<file path="src/rtl/tomasulo_pkg.sv">
// Shared Tomasulo datapath definitions: default widths, functional-unit
// indices, opcodes and the CDB result record.
package tomasulo_pkg;

  localparam int DATA_W = 16;
  localparam int TAG_W  = 3;
  localparam int REG_AW = 3;
  localparam int NUM_FU = 3;

  localparam int FU_ADD = 0;
  localparam int FU_MUL = 1;
  localparam int FU_MEM = 2;

  typedef enum logic [3:0] {
    OP_ADD = 4'b0000,
    OP_SUB = 4'b0001,
    OP_LD  = 4'b0010,
    OP_SD  = 4'b0011,
    OP_MUL = 4'b0100
  } opcodeT;

  typedef struct packed {
    logic [TAG_W-1:0]  tag;
    logic [REG_AW-1:0] dest;
    logic              wen;
    logic [DATA_W-1:0] data;
  } cdbResult;

  // Successor of a round-robin index, wrapping at n.
  function automatic int nextIdx(input int idx, input int n);
    return (idx + 1 >= n) ? 0 : idx + 1;
  endfunction

endpackage

</file>
<file path="src/rtl/cdb_arbiter_rr.sv">
// Combinational round-robin picker: first requester at or after ptr,
// wrapping modulo N, reported both one-hot and encoded.
module rr_arbiter #(
  parameter int N     = 3,
  parameter int IDX_W = 2
) (
  input  logic [N-1:0]     req,
  input  logic [IDX_W-1:0] ptr,
  output logic [N-1:0]     grant,
  output logic [IDX_W-1:0] grantIdx,
  output logic             anyGrant
);

  logic [IDX_W-1:0] cand;

  // Walk the request vector starting at ptr; the first hit wins and later
  // hits are ignored so at most one grant bit is ever set.
  always_comb begin
    grant    = '0;
    grantIdx = '0;
    anyGrant = 1'b0;
    cand     = '0;
    for (int off = 0; off < N; off++) begin
      cand = IDX_W'((int'(ptr) + off) % N);
      if (!anyGrant && req[cand]) begin
        grant[cand] = 1'b1;
        grantIdx    = cand;
        anyGrant    = 1'b1;
      end
    end
  end

endmodule

</file>
<file path="src/rtl/cdb_arbiter.sv">
// Common-data-bus arbiter: one holding slot per functional unit, round-robin
// grant of the single CDB slot, registered broadcast and register-file write.
module cdb_arbiter #(
  parameter int NUM_FU = tomasulo_pkg::NUM_FU,
  parameter int DATA_W = tomasulo_pkg::DATA_W,
  parameter int TAG_W  = tomasulo_pkg::TAG_W,
  parameter int REG_AW = tomasulo_pkg::REG_AW
) (
  input  logic                     clock,
  input  logic                     reset,
  input  logic [NUM_FU-1:0]        fu_valid,
  output logic [NUM_FU-1:0]        fu_ready,
  input  logic [NUM_FU*TAG_W-1:0]  fu_tag,
  input  logic [NUM_FU*REG_AW-1:0] fu_dest,
  input  logic [NUM_FU-1:0]        fu_wen,
  input  logic [NUM_FU*DATA_W-1:0] fu_data,
  output logic                     cdb_valid,
  output logic [TAG_W-1:0]         cdb_tag,
  output logic [DATA_W-1:0]        cdb_data,
  output logic                     rf_we,
  output logic [REG_AW-1:0]        rf_addr,
  output logic [DATA_W-1:0]        rf_data
);

  import tomasulo_pkg::*;

  localparam int IDX_W = (NUM_FU > 1) ? $clog2(NUM_FU) : 1;

  logic [NUM_FU-1:0] held;
  logic [TAG_W-1:0]  slotTag  [NUM_FU];
  logic [REG_AW-1:0] slotDest [NUM_FU];
  logic              slotWen  [NUM_FU];
  logic [DATA_W-1:0] slotData [NUM_FU];

  logic [IDX_W-1:0]  rrPtr;
  logic [IDX_W-1:0]  grantIdx;
  logic [NUM_FU-1:0] grant;
  logic [NUM_FU-1:0] accept;
  logic              anyGrant;

  rr_arbiter #(
    .N     (NUM_FU),
    .IDX_W (IDX_W)
  ) uArb (
    .req      (held),
    .ptr      (rrPtr),
    .grant    (grant),
    .grantIdx (grantIdx),
    .anyGrant (anyGrant)
  );

  // A slot can take a new result when empty or when it is being drained this
  // cycle; this depends on registered state only, never on fu_valid.
  assign fu_ready = ~held | grant;
  assign accept   = fu_valid & fu_ready;
  assign rf_data  = cdb_data;

  // Occupancy: refill wins over drain so a same-edge handoff keeps the slot.
  always_ff @(posedge clock) begin
    if (reset) begin
      held <= '0;
    end else begin
      for (int i = 0; i < NUM_FU; i++) begin
        if (accept[i]) begin
          held[i] <= 1'b1;
        end else if (grant[i]) begin
          held[i] <= 1'b0;
        end
      end
    end
  end

  always_ff @(posedge clock) begin
    for (int i = 0; i < NUM_FU; i++) begin
      if (accept[i]) begin
        slotTag[i]  <= fu_tag[i*TAG_W +: TAG_W];
        slotDest[i] <= fu_dest[i*REG_AW +: REG_AW];
        slotWen[i]  <= fu_wen[i];
        slotData[i] <= fu_data[i*DATA_W +: DATA_W];
      end
    end
  end

  // Broadcast stage: a granted slot is copied into the output registers and
  // the pointer moves past the winner; idle cycles drop only the strobes.
  always_ff @(posedge clock) begin
    if (reset) begin
      cdb_valid <= 1'b0;
      cdb_tag   <= '0;
      cdb_data  <= '0;
      rf_we     <= 1'b0;
      rf_addr   <= '0;
      rrPtr     <= '0;
    end else if (anyGrant) begin
      cdb_valid <= 1'b1;
      cdb_tag   <= slotTag[grantIdx];
      cdb_data  <= slotData[grantIdx];
      rf_we     <= slotWen[grantIdx];
      rf_addr   <= slotDest[grantIdx];
      rrPtr     <= IDX_W'(nextIdx(int'(grantIdx), NUM_FU));
    end else begin
      cdb_valid <= 1'b0;
      rf_we     <= 1'b0;
    end
  end

endmodule

</file>
<file path="config.mk">
export PLATFORM = ihp-sg13g2
export DESIGN_NAME = cdb_arbiter
export DESIGN_NICKNAME = d
export VERILOG_FILES = /design/src/rtl/tomasulo_pkg.sv /design/src/rtl/cdb_arbiter_rr.sv /design/src/rtl/cdb_arbiter.sv
export SDC_FILE = /design/constraint.sdc
export NUM_CORES = 1
export LEC_CHECK = 0
export ABC_AREA = 0
export BUFFER_PORTS_ARGS = -buffer_cell sg13g2_buf_2
export CELL_PAD_IN_SITES_DETAIL_PLACEMENT = 1
export CELL_PAD_IN_SITES_GLOBAL_PLACEMENT = 1
export CORE_MARGIN = 20
export CORE_UTILIZATION = 48
export CTS_BUF_LIST = sg13g2_buf_8
export CTS_CLUSTER_SIZE = 8
export DETAILED_ROUTE_END_ITERATION = 16
export PLACE_DENSITY_LB_ADDON = 0.25
export SLEW_MARGIN = 20
export SYNTH_ARGS = -nofsm -noshare
export SYNTH_HDL_FRONTEND = slang
export SYNTH_SLANG_ARGS = --single-unit
</file>
<file path="constraint.sdc">
create_clock -name clock -period 3.4 [get_ports clock]
set_clock_uncertainty 0.1 [all_clocks]
set_input_delay 1.02 -clock clock [delete_from_list [all_inputs] [get_ports clock]]
set_output_delay 1.02 -clock clock [all_outputs]
set_load 0.1 [all_outputs]
</file>
* After elaboration in Yosys (flattened, before gate mapping)
Memories as Yosys holds them, arrays and structs flattened. A register that Yosys moved wholly into a read port is not among the register bits. Cells that the tools add are included.
Word-level totals: flip-flop bits (word level) 6, memory bits (writable) 69, input port bits 74, output and inout bits 43, logic and storage cells 74, memories kept 4
Memories:
- slotData | words 3, bits a word 16, rd ports 1, clocked after memory_dff 1, wr ports 3, RTL line cdb_arbiter.sv:33 | logic [DATA_W-1:0] slotData [NUM_FU];
- slotDest | words 3, bits a word 3, rd ports 1, clocked after memory_dff 1, wr ports 3, RTL line cdb_arbiter.sv:31 | logic [REG_AW-1:0] slotDest [NUM_FU];
- slotTag | words 3, bits a word 3, rd ports 1, clocked after memory_dff 1, wr ports 3, RTL line cdb_arbiter.sv:30 | logic [TAG_W-1:0] slotTag [NUM_FU];
- slotWen | words 3, bits a word 1, rd ports 1, clocked after memory_dff 1, wr ports 3, RTL line cdb_arbiter.sv:32 | logic slotWen [NUM_FU];
Operators by class: add/subtract/negate cells 3, div/mod/pow operators 3, magnitude comparators 7, mux-type cells 35, bitwise logic cells 6, reduce and logical (&&, ||, !) cells 11
Operator list (count):
- $mod 32x3->32 const B | 2
- $mod 3x3->32 const B | 1
- $mux 1 | 22
- $lt 2x3->1 const B | 3
- $mux 3 | 3
- $or 3x3->3 | 3
- $mux 2 | 4
- $add 2x1->3 const B | 2
- $bmux 1 s2 | 3
- $demux 1 s2 | 3
- $ge 2x1->1 const B | 3
- $reduce_bool 2->1 | 3
- $logic_and 1x1->1 | 5
- $add 2x2->3 const B | 1
- $and 3x3->3 | 1
- $ge 3x2->1 const B | 1
- $not 3->3 | 1
- $logic_not 1->1 | 2
- $reduce_or 2->1 | 1
- $not 1->1 | 1

* Depth between registers and ports, before layout
Gate-level depths: netlist of run 1.
depth in word-level cells 14, depth in mapped cells 8, depth with buffers taken out 5

* Cells and area by module
A second synthesis of run 1 with hierarchy kept.
Second synthesis, totals: cells, all modules 335, area total of the unflattened synthesis 7969.7 um^2
Modules (own cells, without submodules):
- cdb_arbiter | times used 1, cells each 320, area an instance 7839.1 um^2, sequential area each 4800.9 um^2
- rr_arbiter | times used 1, cells each 15, area an instance 130.6 um^2, sequential area each 0.0 um^2

* Worst setup path before layout of run 1
Ideal clock, no wire load.
kind register -> output, start point reg rrPtr[1], end point out fu_ready[2], arrival time 1.014 ns, setup slack 1.266 ns, stages on the path, launching flop included 6, buffers on the path 1, cell sequence dfrbpq_1 nand2b_2 a21oi_2 o21ai_1 buf_4 nand2_1
Between the ends: longest elaborated chain between the ends 11, elaborated cells between the ends (all ways) 38, classes of those cells 2 x add/sub; 3 x div; 6 x order compare; 17 x mux; 3 x bitwise; 7 x reduce/logical
Ends and longest elaborated chain:
- start, declared | RTL line cdb_arbiter.sv:35 | logic [IDX_W-1:0] rrPtr;
- start signal, assigned | RTL line cdb_arbiter.sv:100 | rrPtr <= IDX_W'(nextIdx(int'(grantIdx), NUM_FU));
- $add 2x1->3 / $mod 3x3->32 (equally long branches) | RTL line cdb_arbiter_rr.sv:24 | cand = IDX_W'((int'(ptr) + off) % N);
- $mod 32x3->32, or another cell as far along | RTL line cdb_arbiter_rr.sv:24
- $lt 2x3->1 (not written as such), or another cell as far along | RTL line cdb_arbiter_rr.sv:26 | grant[cand] = 1'b1;
- $logic_and 1x1->1 (not written as such), or another cell as far along | RTL line cdb_arbiter_rr.sv:26
- $mux 1 (not written as such), or another cell as far along | RTL line cdb_arbiter_rr.sv:26
- $demux 1 s2, or another cell as far along | RTL line cdb_arbiter_rr.sv:26
- $or 3x3->3 (no source line) / $mux 1 (equally long branches)
- $mux 3 / $logic_not 1->1 (equally long branches) | RTL line cdb_arbiter_rr.sv:25 | if (!anyGrant && req[cand]) begin
- $or 3x3->3 (no source line) / $logic_and 1x1->1 (equally long branches)
- $mux 3 (*) | RTL line cdb_arbiter_rr.sv:25
- $or 3x3->3 (*) | RTL line cdb_arbiter.sv:54 | assign fu_ready = ~held | grant;
- end, declared | RTL line cdb_arbiter.sv:12 | output logic [NUM_FU-1:0] fu_ready,
Mark *: on every way between the ends. The rest lies on a longest branch, timed or not. The select of a mux whose other input is x is not followed.

* Final worst setup path of run 1
start point reg held[0], end point out fu_ready[1]
Between the ends: longest elaborated chain between the ends 10, elaborated cells between the ends (all ways) 18, classes of those cells 11 x mux; 3 x bitwise; 4 x reduce/logical
Ends and longest elaborated chain:
- start, declared | RTL line cdb_arbiter.sv:29 | logic [NUM_FU-1:0] held;
- start signal, assigned | RTL line cdb_arbiter.sv:61 | held <= '0;
- start signal, assigned by index | RTL line cdb_arbiter.sv:65 | held[i] <= 1'b1;
- start signal, assigned by index | RTL line cdb_arbiter.sv:67 | held[i] <= 1'b0;
- $bmux 1 s2 | RTL line cdb_arbiter_rr.sv:25
- $mux 1 (not written as such) | RTL line cdb_arbiter_rr.sv:25
- $mux 1 | RTL line cdb_arbiter_rr.sv:25
- $logic_not 1->1 | RTL line cdb_arbiter_rr.sv:25
- $logic_and 1x1->1 | RTL line cdb_arbiter_rr.sv:25
- $mux 1 | RTL line cdb_arbiter_rr.sv:25
- $logic_not 1->1 | RTL line cdb_arbiter_rr.sv:25
- $logic_and 1x1->1 | RTL line cdb_arbiter_rr.sv:25
- $mux 3 (*) | RTL line cdb_arbiter_rr.sv:25
- $or 3x3->3 (*) | RTL line cdb_arbiter.sv:54
Marks and branches as above.

==> impl_metrics.csv, run 1 <==
group,metric,value,unit
run_status,status,"finished, violations left",
run_status,violations,"fanout limit",
drt,wl_per_cell,28.4,um
pwr,vdd_drop_max,0.00295,V
final_layout,area_growth,25.1,%
yosys,synth-simple-area-share,0.0949,
yosys,ys_seq_elements,98,
cts,clockBufferDepth,2,
yosys,synth-compound-area-share,0.107,
drt,postRouteAntennaNets,0,
critical_path,arrival,1.27,ns
yosys,avgSynthCellArea,19.7,um2
sta,slew_viol_final,0,
critical_path,crit_required,2.28,ns
critical_path,rrSetupSlack,1.53,ns
cts,cts_tree,"done",
floorplan,tap_cells,0,
job,maxCapViolations,0,
floorplan,ioPinCount,117,
sta,fmax,418,MHz
sta,finalSetupTns,0,ns
floorplan,num_rows,33,
cts,cts_setup_buffers,0,
cts,holdBufCountCts,0,
critical_path,path_class,"reg -> out",
final_layout,drive_gt1_frac,0.216,
final_layout,antenna_cells,0,
sta,setup_violations,0,
final_layout,multi_input_area,2640,um2
floorplan,initial_core_util,0.499,
floorplan,fp.dieH,169,um
drt,dr.first_iter.drc_count,124,
drt,dr_total_vias,3344,
yosys,synth_area,8030,um2
sta,finalHoldViolations,0,
critical_path,worst_r2r_path_depth,7,
global_route,grt_max_degree,17,
drt,first_pass_iters,4,
floorplan,fp.dieArea,28700,um2
final_layout,num-fill-cells,1049,
critical_path,timing.rr.start,"held[0]$_SDFFE_PP0P_",
global_route,grt_pass1_vias,3743,
sta,worstMarginPinSlew,0.483,ns
global_route,grt_use_total,0.0870,
yosys,synthMuxAreaShare,0.126,
cts,cts_num_sinks,98,
pwr,p_per_area,294,nW/um2
floorplan,core_area,16100,um2
critical_path,reg2reg_to,"rf_addr[2]$_SDFFE_PP0P_",
placement,portBuffers,116,
placement,hpwl,14.5,mm
yosys,ys_warn_count,5,
sta,rsz0062_at_grt,"false",
critical_path,crit_fanout,7,
pwr,p_total,2.96,mW
floorplan,floorplan.die.width,169,um
yosys,synth_xor_area_frac,0,
yosys,syn-instance-count,407,
final_layout,register_area,4800,um2
sta,post-route-min-period,2.39,ns
yosys,yosysSeqAreaShare,0.598,
cts,cts_resized,0,
drt,wl,18.1,mm
cts,clk_latency,0.23,ns
sta,maxSlewHeadroom,0.807,
critical_path,end_kind,"output pin",
cts,root_buffer,"buf_8",
placement,place.gp.congestion,0.552,
placement,place_ws,1.17,ns
min_path,hold_end,"cdb_tag[1]$_SDFFE_PP0P_",
sta,drv_fanout,1,
cts,cts_buffers,17,
critical_path,critPathLaunchType,"flop",
cts,clk_pin_slew,0.03,ns
global_route,grt-ovfl-total,0,
drt,drcViolationCount,0,
min_path,hp-class,"reg -> reg",
sta,fin_ws,1.01,ns
cts,ctsHtreeMaxLevel,4,
global_route,antenna_found_initial,0,
yosys,synth_comb_area_leader,"multiplexers",
pwr,leakagePower,371,nW
drt,vias_per_cell,5.23,
min_path,min_from,"cdb_tag[1]$_SDFFE_PP0P_",
sta,fin_crit_sh,0.704,
final_layout,final_nets,701,
global_route,grt_pass1_wl,27.2,mm
min_path,holdPathStages,2,
yosys,yosysUniqueCellTypes,24,
-- layout make-up --
cell class,count,area share
multi-input combinational,239,0.263
tie,98,0.0708
inverter,27,0.0146
clock buffer,17,0.0399
clock inverter,14,0.00759
timing repair buffer,146,0.126
sequential,98,0.478
-- flip-flops by register name (all words and copies together), names as in the netlist --
name       flops
slotData      48
cdb_tag        3
slotDest       9
slotTag        9
rf_we          1
rrPtr          2
held           3
rf_addr        3
slotWen        3
cdb_data      16
cdb_valid      1
-- critical path: stages, from the launching register on --
cell and delay [ns]:
dfrbpq_1 0.20, buf_1 0.15, nand2_1 0.07, nand3_1 0.25, nand2_1 0.14, buf_2 0.25
-- per-layer routing --
metal / up-vias / wire [um] / GRT usage
Metal5: - / 3 / 0
Metal4: 2 / 188 / 0.00112
Metal3: 34 / 7770 / 0.132
Metal2: 1515 / 10200 / 0.226
Metal1: 1793 / - / -
-- cells by family after synthesis --
family	count (synthesis)
muxes	56
and+or+nand+nor	98
AOI/OAI and AO/OA	85
other	1
DFF	98
buffers and inverters	69
-- per-stage QoR --
step,hold slack [ns],area (um2),util,std cells
after floorplan,0.185,8740,-,504
after global placement,0.173,9570,0.594,608
after global routing,0.202,10000,0.624,639
after detailed placement,0.180,9570,0.594,608
after CTS,0.189,10000,0.624,639
final,0.184,10000,0.624,639
-- synthesized netlist by cell type (all sizes together) --
cell type | number | area (um2)
dfrbpq | 98 | 4800
mux2 | 56 | 1020
o21ai | 52 | 472
nand2 | 43 | 312
buf | 42 | 439
nor2 | 36 | 265
inv | 27 | 147
a21oi | 19 | 189
a221oi | 13 | 189
nor3 | 11 | 99.8
or2 | 2 | 18.1
a22oi | 1 | 10.8
and2 | 1 | 9.07
and3 | 1 | 12.7
nand2b | 1 | 14.5
nand3 | 1 | 9.07
nand3b | 1 | 12.7
nor2b | 1 | 9.07
tiehi | 1 | 7.26
-- cell usage in the layout (no fill, tap or decap) --
cell type and n:
a21oi_1 16, a21oi_2 3, a221oi_1 13, a22oi_1 1, and2_1 1, and3_1 1, buf_1 30, buf_2 116
buf_8 17, dfrbpq_1 98, inv_1 41, mux2_1 56, nand2_1 43, nand2b_2 1, nand3_1 1, nand3b_1 1
nor2_1 35, nor2_2 1, nor2b_1 1, nor3_1 11, o21ai_1 52, or2_1 2, tiehi 98
-- worst max path at each step --
stage,startpoint,endpoint,depth (start not counted)
after CTS,held[0]$_SDFFE_PP0P_,fu_ready[1],5
after global routing,held[0]$_SDFFE_PP0P_,fu_ready[1],5
final,held[0]$_SDFFE_PP0P_,fu_ready[1],5
after global placement,fu_valid[0],slotData[0][5]$_DFFE_PP_,5
after floorplan,rrPtr[1]$_SDFFE_PP0P_,fu_ready[2],5
after detailed placement,fu_valid[2],slotTag[2][1]$_DFFE_PP_,6
-- where the power goes --
group / internal [mW] / switching [mW]
Clock: 0.377 / 0.295
Sequential: 1.73 / 0.0596
Combinational: 0.148 / 0.350
Total: 2.25 / 0.704
Power figures use the tool's default switching activity.
==> run 2, diff against run 1 <==
ABC_AREA = 1   (was 0)
CORE_UTILIZATION = 44   (was 48)
clock period = 2.5 ns   (was 3.4 ns; I/O delays follow)
==> run 2 against run 1 <==
The run still ends with fanout limit unresolved. Combinational power rose to 5.4 times the previous value. Routed wire length up 6.9%. Non-clock buffer count up 9. Area after synthesis up 7.9%. Sequential share of layout area down 2.4 points. Flip-flop and latch count unchanged. Sequential power up 67%. Global-route usage down 0.63 points. Synthesized cell count up 23%. Via count up 13%. First-iteration DRC count up 19%. Critical endpoint is now fu_ready[2].
==> impl_metrics.csv, run 2 <==
group,metric,value,unit
yosys,ys_seq_elements,98,
final_layout,drive_gt1_frac,0.213,
floorplan,tap_cells,0,
drt,vias_per_cell,5.10,
final_layout,multi_input_area,2990,um2
drt,drcViolationCount,0,
global_route,grt_pass1_vias,4176,
sta,finalSetupTns,0,ns
floorplan,floorplan.die.width,180,um
drt,dr_total_vias,3765,
global_route,grt-ovfl-total,0,
yosys,synth_commonest_cells,"dfrbpq_1, a21oi_1, nor2_1",
sta,rsz0062_at_grt,"false",
cts,clk_pin_slew,0.03,ns
pwr,p_per_area,624,nW/um2
placement,place.gp.congestion,0.528,
min_path,min_from,"slotData[0][5]$_DFFE_PP_",
sta,fin_crit_sh,0.931,
critical_path,end_kind,"output pin",
pwr,vdd_drop_max,0.00944,V
yosys,synthMuxAreaShare,0.0670,
final_layout,final_nets,800,
final_layout,register_area,4800,um2
run_status,status,"finished, violations left",
global_route,grt_use_total,0.0807,
final_layout,final_common_cell,"buf_2",
yosys,yosysSeqAreaShare,0.554,
floorplan,ioPinCount,117,
global_route,grt_max_degree,17,
yosys,synth_top_area_share,0.554,
sta,fmax,430,MHz
sta,post-route-min-period,2.33,ns
drt,dr.first_iter.drc_count,148,
yosys,syn-instance-count,502,
sta,slew_viol_final,0,
floorplan,fp.dieArea,32500,um2
floorplan,fp.dieH,180,um
global_route,antenna_found_initial,0,
yosys,synth_most_common_cell,"dfrbpq_1",
yosys,synth_area_leaders,"dfrbpq_1, mux2_1, a21oi_1, nand3_1, o21ai_1",
sta,setup_violations,0,
cts,root_buffer,"buf_8",
sta,worstMarginPinSlew,0.349,ns
yosys,synth_comb_area_leader,"simple AND/OR/NAND/NOR gates",
sta,whs,0.189,ns
yosys,synth-main-ff-cell,"dfrbpq_1",
pwr,p_total,6.61,mW
final_layout,fin_util,0.555,
critical_path,reg2reg_to,"cdb_data[0]$_SDFFE_PP0P_",
critical_path,crit_required,1.65,ns
global_route,grt_pass1_wl,29.3,mm
final_layout,final_area,10600,um2
critical_path,crit_fanout,6,
yosys,synth_area,8660,um2
critical_path,worst_r2r_path_depth,11,
sta,maxSlewHeadroom,0.861,
cts,cts_buffers,17,
cts,cts_num_sinks,98,
final_layout,num-fill-cells,1344,
cts,clockBufferDepth,2,
yosys,ys_warn_count,5,
min_path,holdPathStages,2,
final_layout,area_growth,22.2,%
drt,postRouteAntennaNets,0,
final_layout,regMostFlops,"slotData",
yosys,synth-compound-area-share,0.105,
final_layout,largest_reg_flops,48,
min_path,hold_end,"slotData[0][5]$_DFFE_PP_",
floorplan,core_area,19100,um2
final_layout,antenna_cells,0,
yosys,synth_xor_area_frac,0.00335,
critical_path,arrival,1.48,ns
sta,drv_fanout,1,
cts,clk_latency,0.23,ns
sta,finalHoldViolations,0,
drt,wl,19.4,mm
floorplan,initial_core_util,0.454,
job,maxCapViolations,0,
pwr,leakagePower,511,nW
critical_path,rrSetupSlack,0.44,ns
final_layout,final_cell_mix,"buf_2, tiehi, dfrbpq_1",
cts,cts_setup_buffers,0,
min_path,hp-class,"reg -> reg",
cts,ctsHtreeMaxLevel,4,
yosys,synth-simple-area-share,0.169,
critical_path,path_class,"reg -> out",
critical_path,timing.rr.start,"rrPtr[0]$_SDFFE_PP0P_",
final_layout,reg_top3,"slotData x48, cdb_data x16",
placement,hpwl,16.2,mm
cts,holdBufCountCts,0,
cts,cts_tree,"done",
yosys,yosysUniqueCellTypes,25,
critical_path,critPathLaunchType,"flop",
placement,portBuffers,116,
floorplan,num_rows,36,
run_status,violations,"fanout limit",
drt,first_pass_iters,4,
drt,wl_per_cell,26.2,um
yosys,yosys.area.top_type,"dfrbpq_1",
placement,place_area,10100,um2
yosys,avgSynthCellArea,17.3,um2
==> run 2: cell types whose count changed in the layout (fill, tap and decap cells not counted), sizes merged, moves of 8 or more <==
cell	delta
a21oi	+36
a221oi	-13
buf	+9
inv	+21
mux2	-24
nand2b	+8
nand3	+42
nor2	+22
o21ai	-9
==> run 2: final cells by class <==
cell class                 instances  share of cell area
sequential                        98               0.454
clock inverter                    14             0.00720
multi-input combinational        308               0.282
tie                               98              0.0672
inverter                          48              0.0250
timing repair buffer             155               0.127
clock buffer                      17              0.0379
==> run 2: logic make-up after synthesis <==
family                    count (synthesis)
DFF                                      98
and+or+nand+nor                         176
xor gates and xnor gates                  2
muxes                                    32
buffers and inverters                    95
other                                     1
AOI/OAI and AO/OA                        98
==> run 2: power by group <==
group          switching (mW)  internal (mW)
clock network           0.410          0.513
registers               0.181           2.81
logic                    1.97          0.730
==> run 2: critical path: stages (launching register included) <==
cell,delay [ns]
dfrbpq_1,0.24
xor2_1,0.25
nor2_1,0.10
nor2_2,0.14
nand2_2,0.08
nor3_1,0.09
nor2b_1,0.10
nand2_2,0.06
buf_4,0.17
==> run 2: layer usage <==
metal	GRT usage	routed length, um	share of wire	vias up
Metal1	-	-	-	2070
Metal4	0.000823	311	0.016	8
Metal3	0.118	7760	0.40	52
Metal2	0.216	11200	0.58	1635
Metal5	0	54	0.0028	-
==> run 2: worst max-delay path by stage <==
| stage | start | endpoint | slack (ns) | cells after the start |
|---|---|---|---|---|
| finish | rrPtr[0]$_SDFFE_PP0P_ | fu_ready[2] | 0.17 | 8 |
| global route | rrPtr[0]$_SDFFE_PP0P_ | fu_ready[2] | 0.004 | 9 |
| CTS | rrPtr[1]$_SDFFE_PP0P_ | fu_ready[1] | 0.08 | 11 |
| detailed placement | rrPtr[1]$_SDFFE_PP0P_ | fu_ready[1] | 0.34 | 11 |
| global placement | rrPtr[1]$_SDFFE_PP0P_ | fu_ready[2] | 0.48 | 8 |
| floorplan | rrPtr[1]$_SDFFE_PP0P_ | fu_ready[0] | 0.10 | 6 |
==> run 2: through the flow <==
stage,setup WS [ns],instances
floorplan,0.103,599
CTS,0.0751,738
global route,0.00387,738
global placement,0.482,707
finish,0.173,738
detailed placement,0.342,707
==> run 2: what timing repair did <==
| action | 4_1_cts | 5_1_grt |
|---|---|---|
| hold endpoints to repair | 0 | 0 |
| setup endpoints to repair | 0 | 2 |
| resized for setup | 0 | 3 |
==> run 3, diff against run 2 <==
CELL_PAD_IN_SITES_DETAIL_PLACEMENT = 0   (was 1)
CELL_PAD_IN_SITES_GLOBAL_PLACEMENT = 2   (was 1)
CORE_UTILIZATION = 37   (was 44)
==> run 3 against run 2 <==
The flow still finishes with violations (fanout limit). Combinational power decreased by 2%. Cell count increased by 0.27%. Flip-flop and latch count unchanged. Via count decreased by 2.9%. Clock power decreased by 0.5%. Die area increased by 15%. Count of clock-buffer cells in the layout unchanged.
==> impl_metrics.csv, run 3 (synthesis gave the netlist of run 2 again) <==
group,metric,value,unit
critical_path,path_class,"reg -> out",
critical_path,end_kind,"output pin",
critical_path,critPathLaunchType,"flop",
drt,wl_metal4,81,um
placement,place_area,10100,um2
drt,postRouteAntennaNets,0,
floorplan,floorplan.die.width,193,um
pwr,vdd_drop_max,0.0122,V
cts,clk_pin_slew,0.03,ns
floorplan,core_area,22500,um2
cts,holdBufCountCts,0,
global_route,grt-ovfl-total,0,
cts,root_buffer,"buf_8",
floorplan,fp.dieH,193,um
sta,fin_crit_sh,0.939,
cts,cts_resized,0,
drt,dr.first_iter.drc_count,119,
drt,drcViolationCount,0,
drt,vias_per_cell,4.94,
critical_path,crit_fanout,8,
sta,fin_ws,0.152,ns
final_layout,antenna_cells,0,
critical_path,crit_start,"rrPtr[1]$_SDFFE_PP0P_",
sta,fmax,426,MHz
global_route,grt_use_total,0.0664,
cts,cts_buffers,17,
critical_path,setup.worst_path.end,"fu_ready[1]",
final_layout,final_nets,802,
critical_path,path_depth,8,
cts,cts_num_sinks,98,
global_route,grt_pass1_wl,27.1,mm
floorplan,initial_core_util,0.385,
critical_path,crit_buf_inv,1,
drt,wl_per_cell,24.1,um
sta,setup_violations,0,
floorplan,tap_cells,0,
final_layout,largest_reg_flops,48,
sta,finalSetupTns,0,ns
job,maxCapViolations,0,
drt,metal3WireLength,8.39,mm
critical_path,crit_required,1.65,ns
critical_path,rrSetupSlack,0.41,ns
cts,clockBufferDepth,2,
cts,ctsHtreeMaxLevel,4,
critical_path,worstPathCellList,"xor2_1 > nor2_1 > nand2b_2 > nand2_1 > nor2_1 > nor2_2 > nand2_2 > buf_2",
pwr,p_per_area,619,nW/um2
final_layout,final_area,10600,um2
placement,portBuffers,116,
drt,wl,17.8,mm
final_layout,fin_util,0.471,
run_status,violations,"fanout limit",
final_layout,area_growth,22.2,%
critical_path,arrival,1.50,ns
run_status,status,"finished, violations left",
sta,finalHoldViolations,0,
critical_path,slowest_stage,"dfrbpq_1",
critical_path,reg2reg_to,"rf_addr[1]$_SDFFE_PP0P_",
critical_path,cp_common_cell,"nor2_1",
critical_path,worst_r2r_path_depth,13,
final_layout,drive_gt1_frac,0.211,
critical_path,timing.rr.start,"rrPtr[1]$_SDFFE_PP0P_",
min_path,hp-class,"reg -> reg",
global_route,grt_pass1_vias,4051,
cts,clk_latency,0.24,ns
drt,wl_metal2,9.35,mm
sta,worstMarginPinSlew,0.396,ns
sta,drv_fanout,1,
placement,place_ws,0.418,ns
sta,slew_viol_final,0,
drt,dr_total_vias,3654,
sta,rsz0062_at_grt,"false",
floorplan,num_rows,39,
sta,maxSlewHeadroom,0.842,
critical_path,slowest_delay,0.27,ns
critical_path,crit_family,"simple AND/OR/NAND/NOR gates",
pwr,p_total,6.55,mW
placement,hpwl,14.7,mm
global_route,antenna_found_initial,0,
cts,cts_setup_buffers,0,
final_layout,regMostFlops,"slotData",
min_path,holdPathStages,2,
final_layout,final_cell_mix,"buf_2, dfrbpq_1, tiehi",
final_layout,reg_top3,"slotData x48, cdb_data x16",
floorplan,ioPinCount,117,
final_layout,final_common_cell,"buf_2",
pwr,leakagePower,785,nW
cts,cts_tree,"done",
global_route,grt_max_degree,17,
floorplan,fp.dieArea,37300,um2
drt,first_pass_iters,4,
sta,post-route-min-period,2.35,ns
placement,place.gp.congestion,0.525,
run 3: final cells by class:
cell class / count / area, um2
Inverter: 48 / 265
Fill cell: 1418 / 11900
Multi-Input combinational cell: 308 / 2990
Timing Repair Buffer: 157 / 1350
Clock buffer: 17 / 401
Sequential cell: 98 / 4800
Tie cell: 98 / 711
Clock inverter: 14 / 76.2
run 3: worst min path at each step:
stage / startpoint / to / slack (ns)
2_1_floorplan: slotData[0][10]$_DFFE_PP_ / slotData[0][10]$_DFFE_PP_ / 0.17
3_3_place_gp: slotWen[0]$_DFFE_PP_ / slotWen[0]$_DFFE_PP_ / 0.18
3_5_place_dp: slotData[0][6]$_DFFE_PP_ / slotData[0][6]$_DFFE_PP_ / 0.18
4_1_cts: slotData[0][6]$_DFFE_PP_ / slotData[0][6]$_DFFE_PP_ / 0.19
5_1_grt: slotDest[0][1]$_DFFE_PP_ / slotDest[0][1]$_DFFE_PP_ / 0.20
6_report: slotData[0][6]$_DFFE_PP_ / slotData[0][6]$_DFFE_PP_ / 0.19
run 3: power by group:
| group | total (mW) | switching, mW | internal (mW) |
|---|---|---|---|
| combinational | 2.65 | 1.92 | 0.728 |
| clock | 0.918 | 0.405 | 0.513 |
| sequential | 2.98 | 0.178 | 2.81 |
run 3: layer usage:
metal / vias up / track usage / share of wire
Metal5: - / 0 / 0
Metal4: 0 / 0 / 0.0045
Metal3: 25 / 0.115 / 0.47
Metal2: 1554 / 0.155 / 0.52
Metal1: 2075 / - / -
run 3: worst register-to-register path: stages (launching register included):
cell and delay (ns):
dfrbpq_1 0.27, inv_1 0.07, nand2_1 0.07, nor2_1 0.06
nor2_1 0.07, nand2_1 0.11, nor2_2 0.09, nand3_1 0.35
nand2_2 0.15, buf_1 0.19, buf_1 0.23, a21oi_1 0.11
nand2_1 0.05, a21oi_1 0.05
run 3: metrics by stage:
step / instances / hold slack (ns)
after floorplan: 599 / 0.167
after global placement: 709 / 0.182
after detailed placement: 709 / 0.183
after CTS: 740 / 0.194
after global routing: 740 / 0.204
final: 740 / 0.189
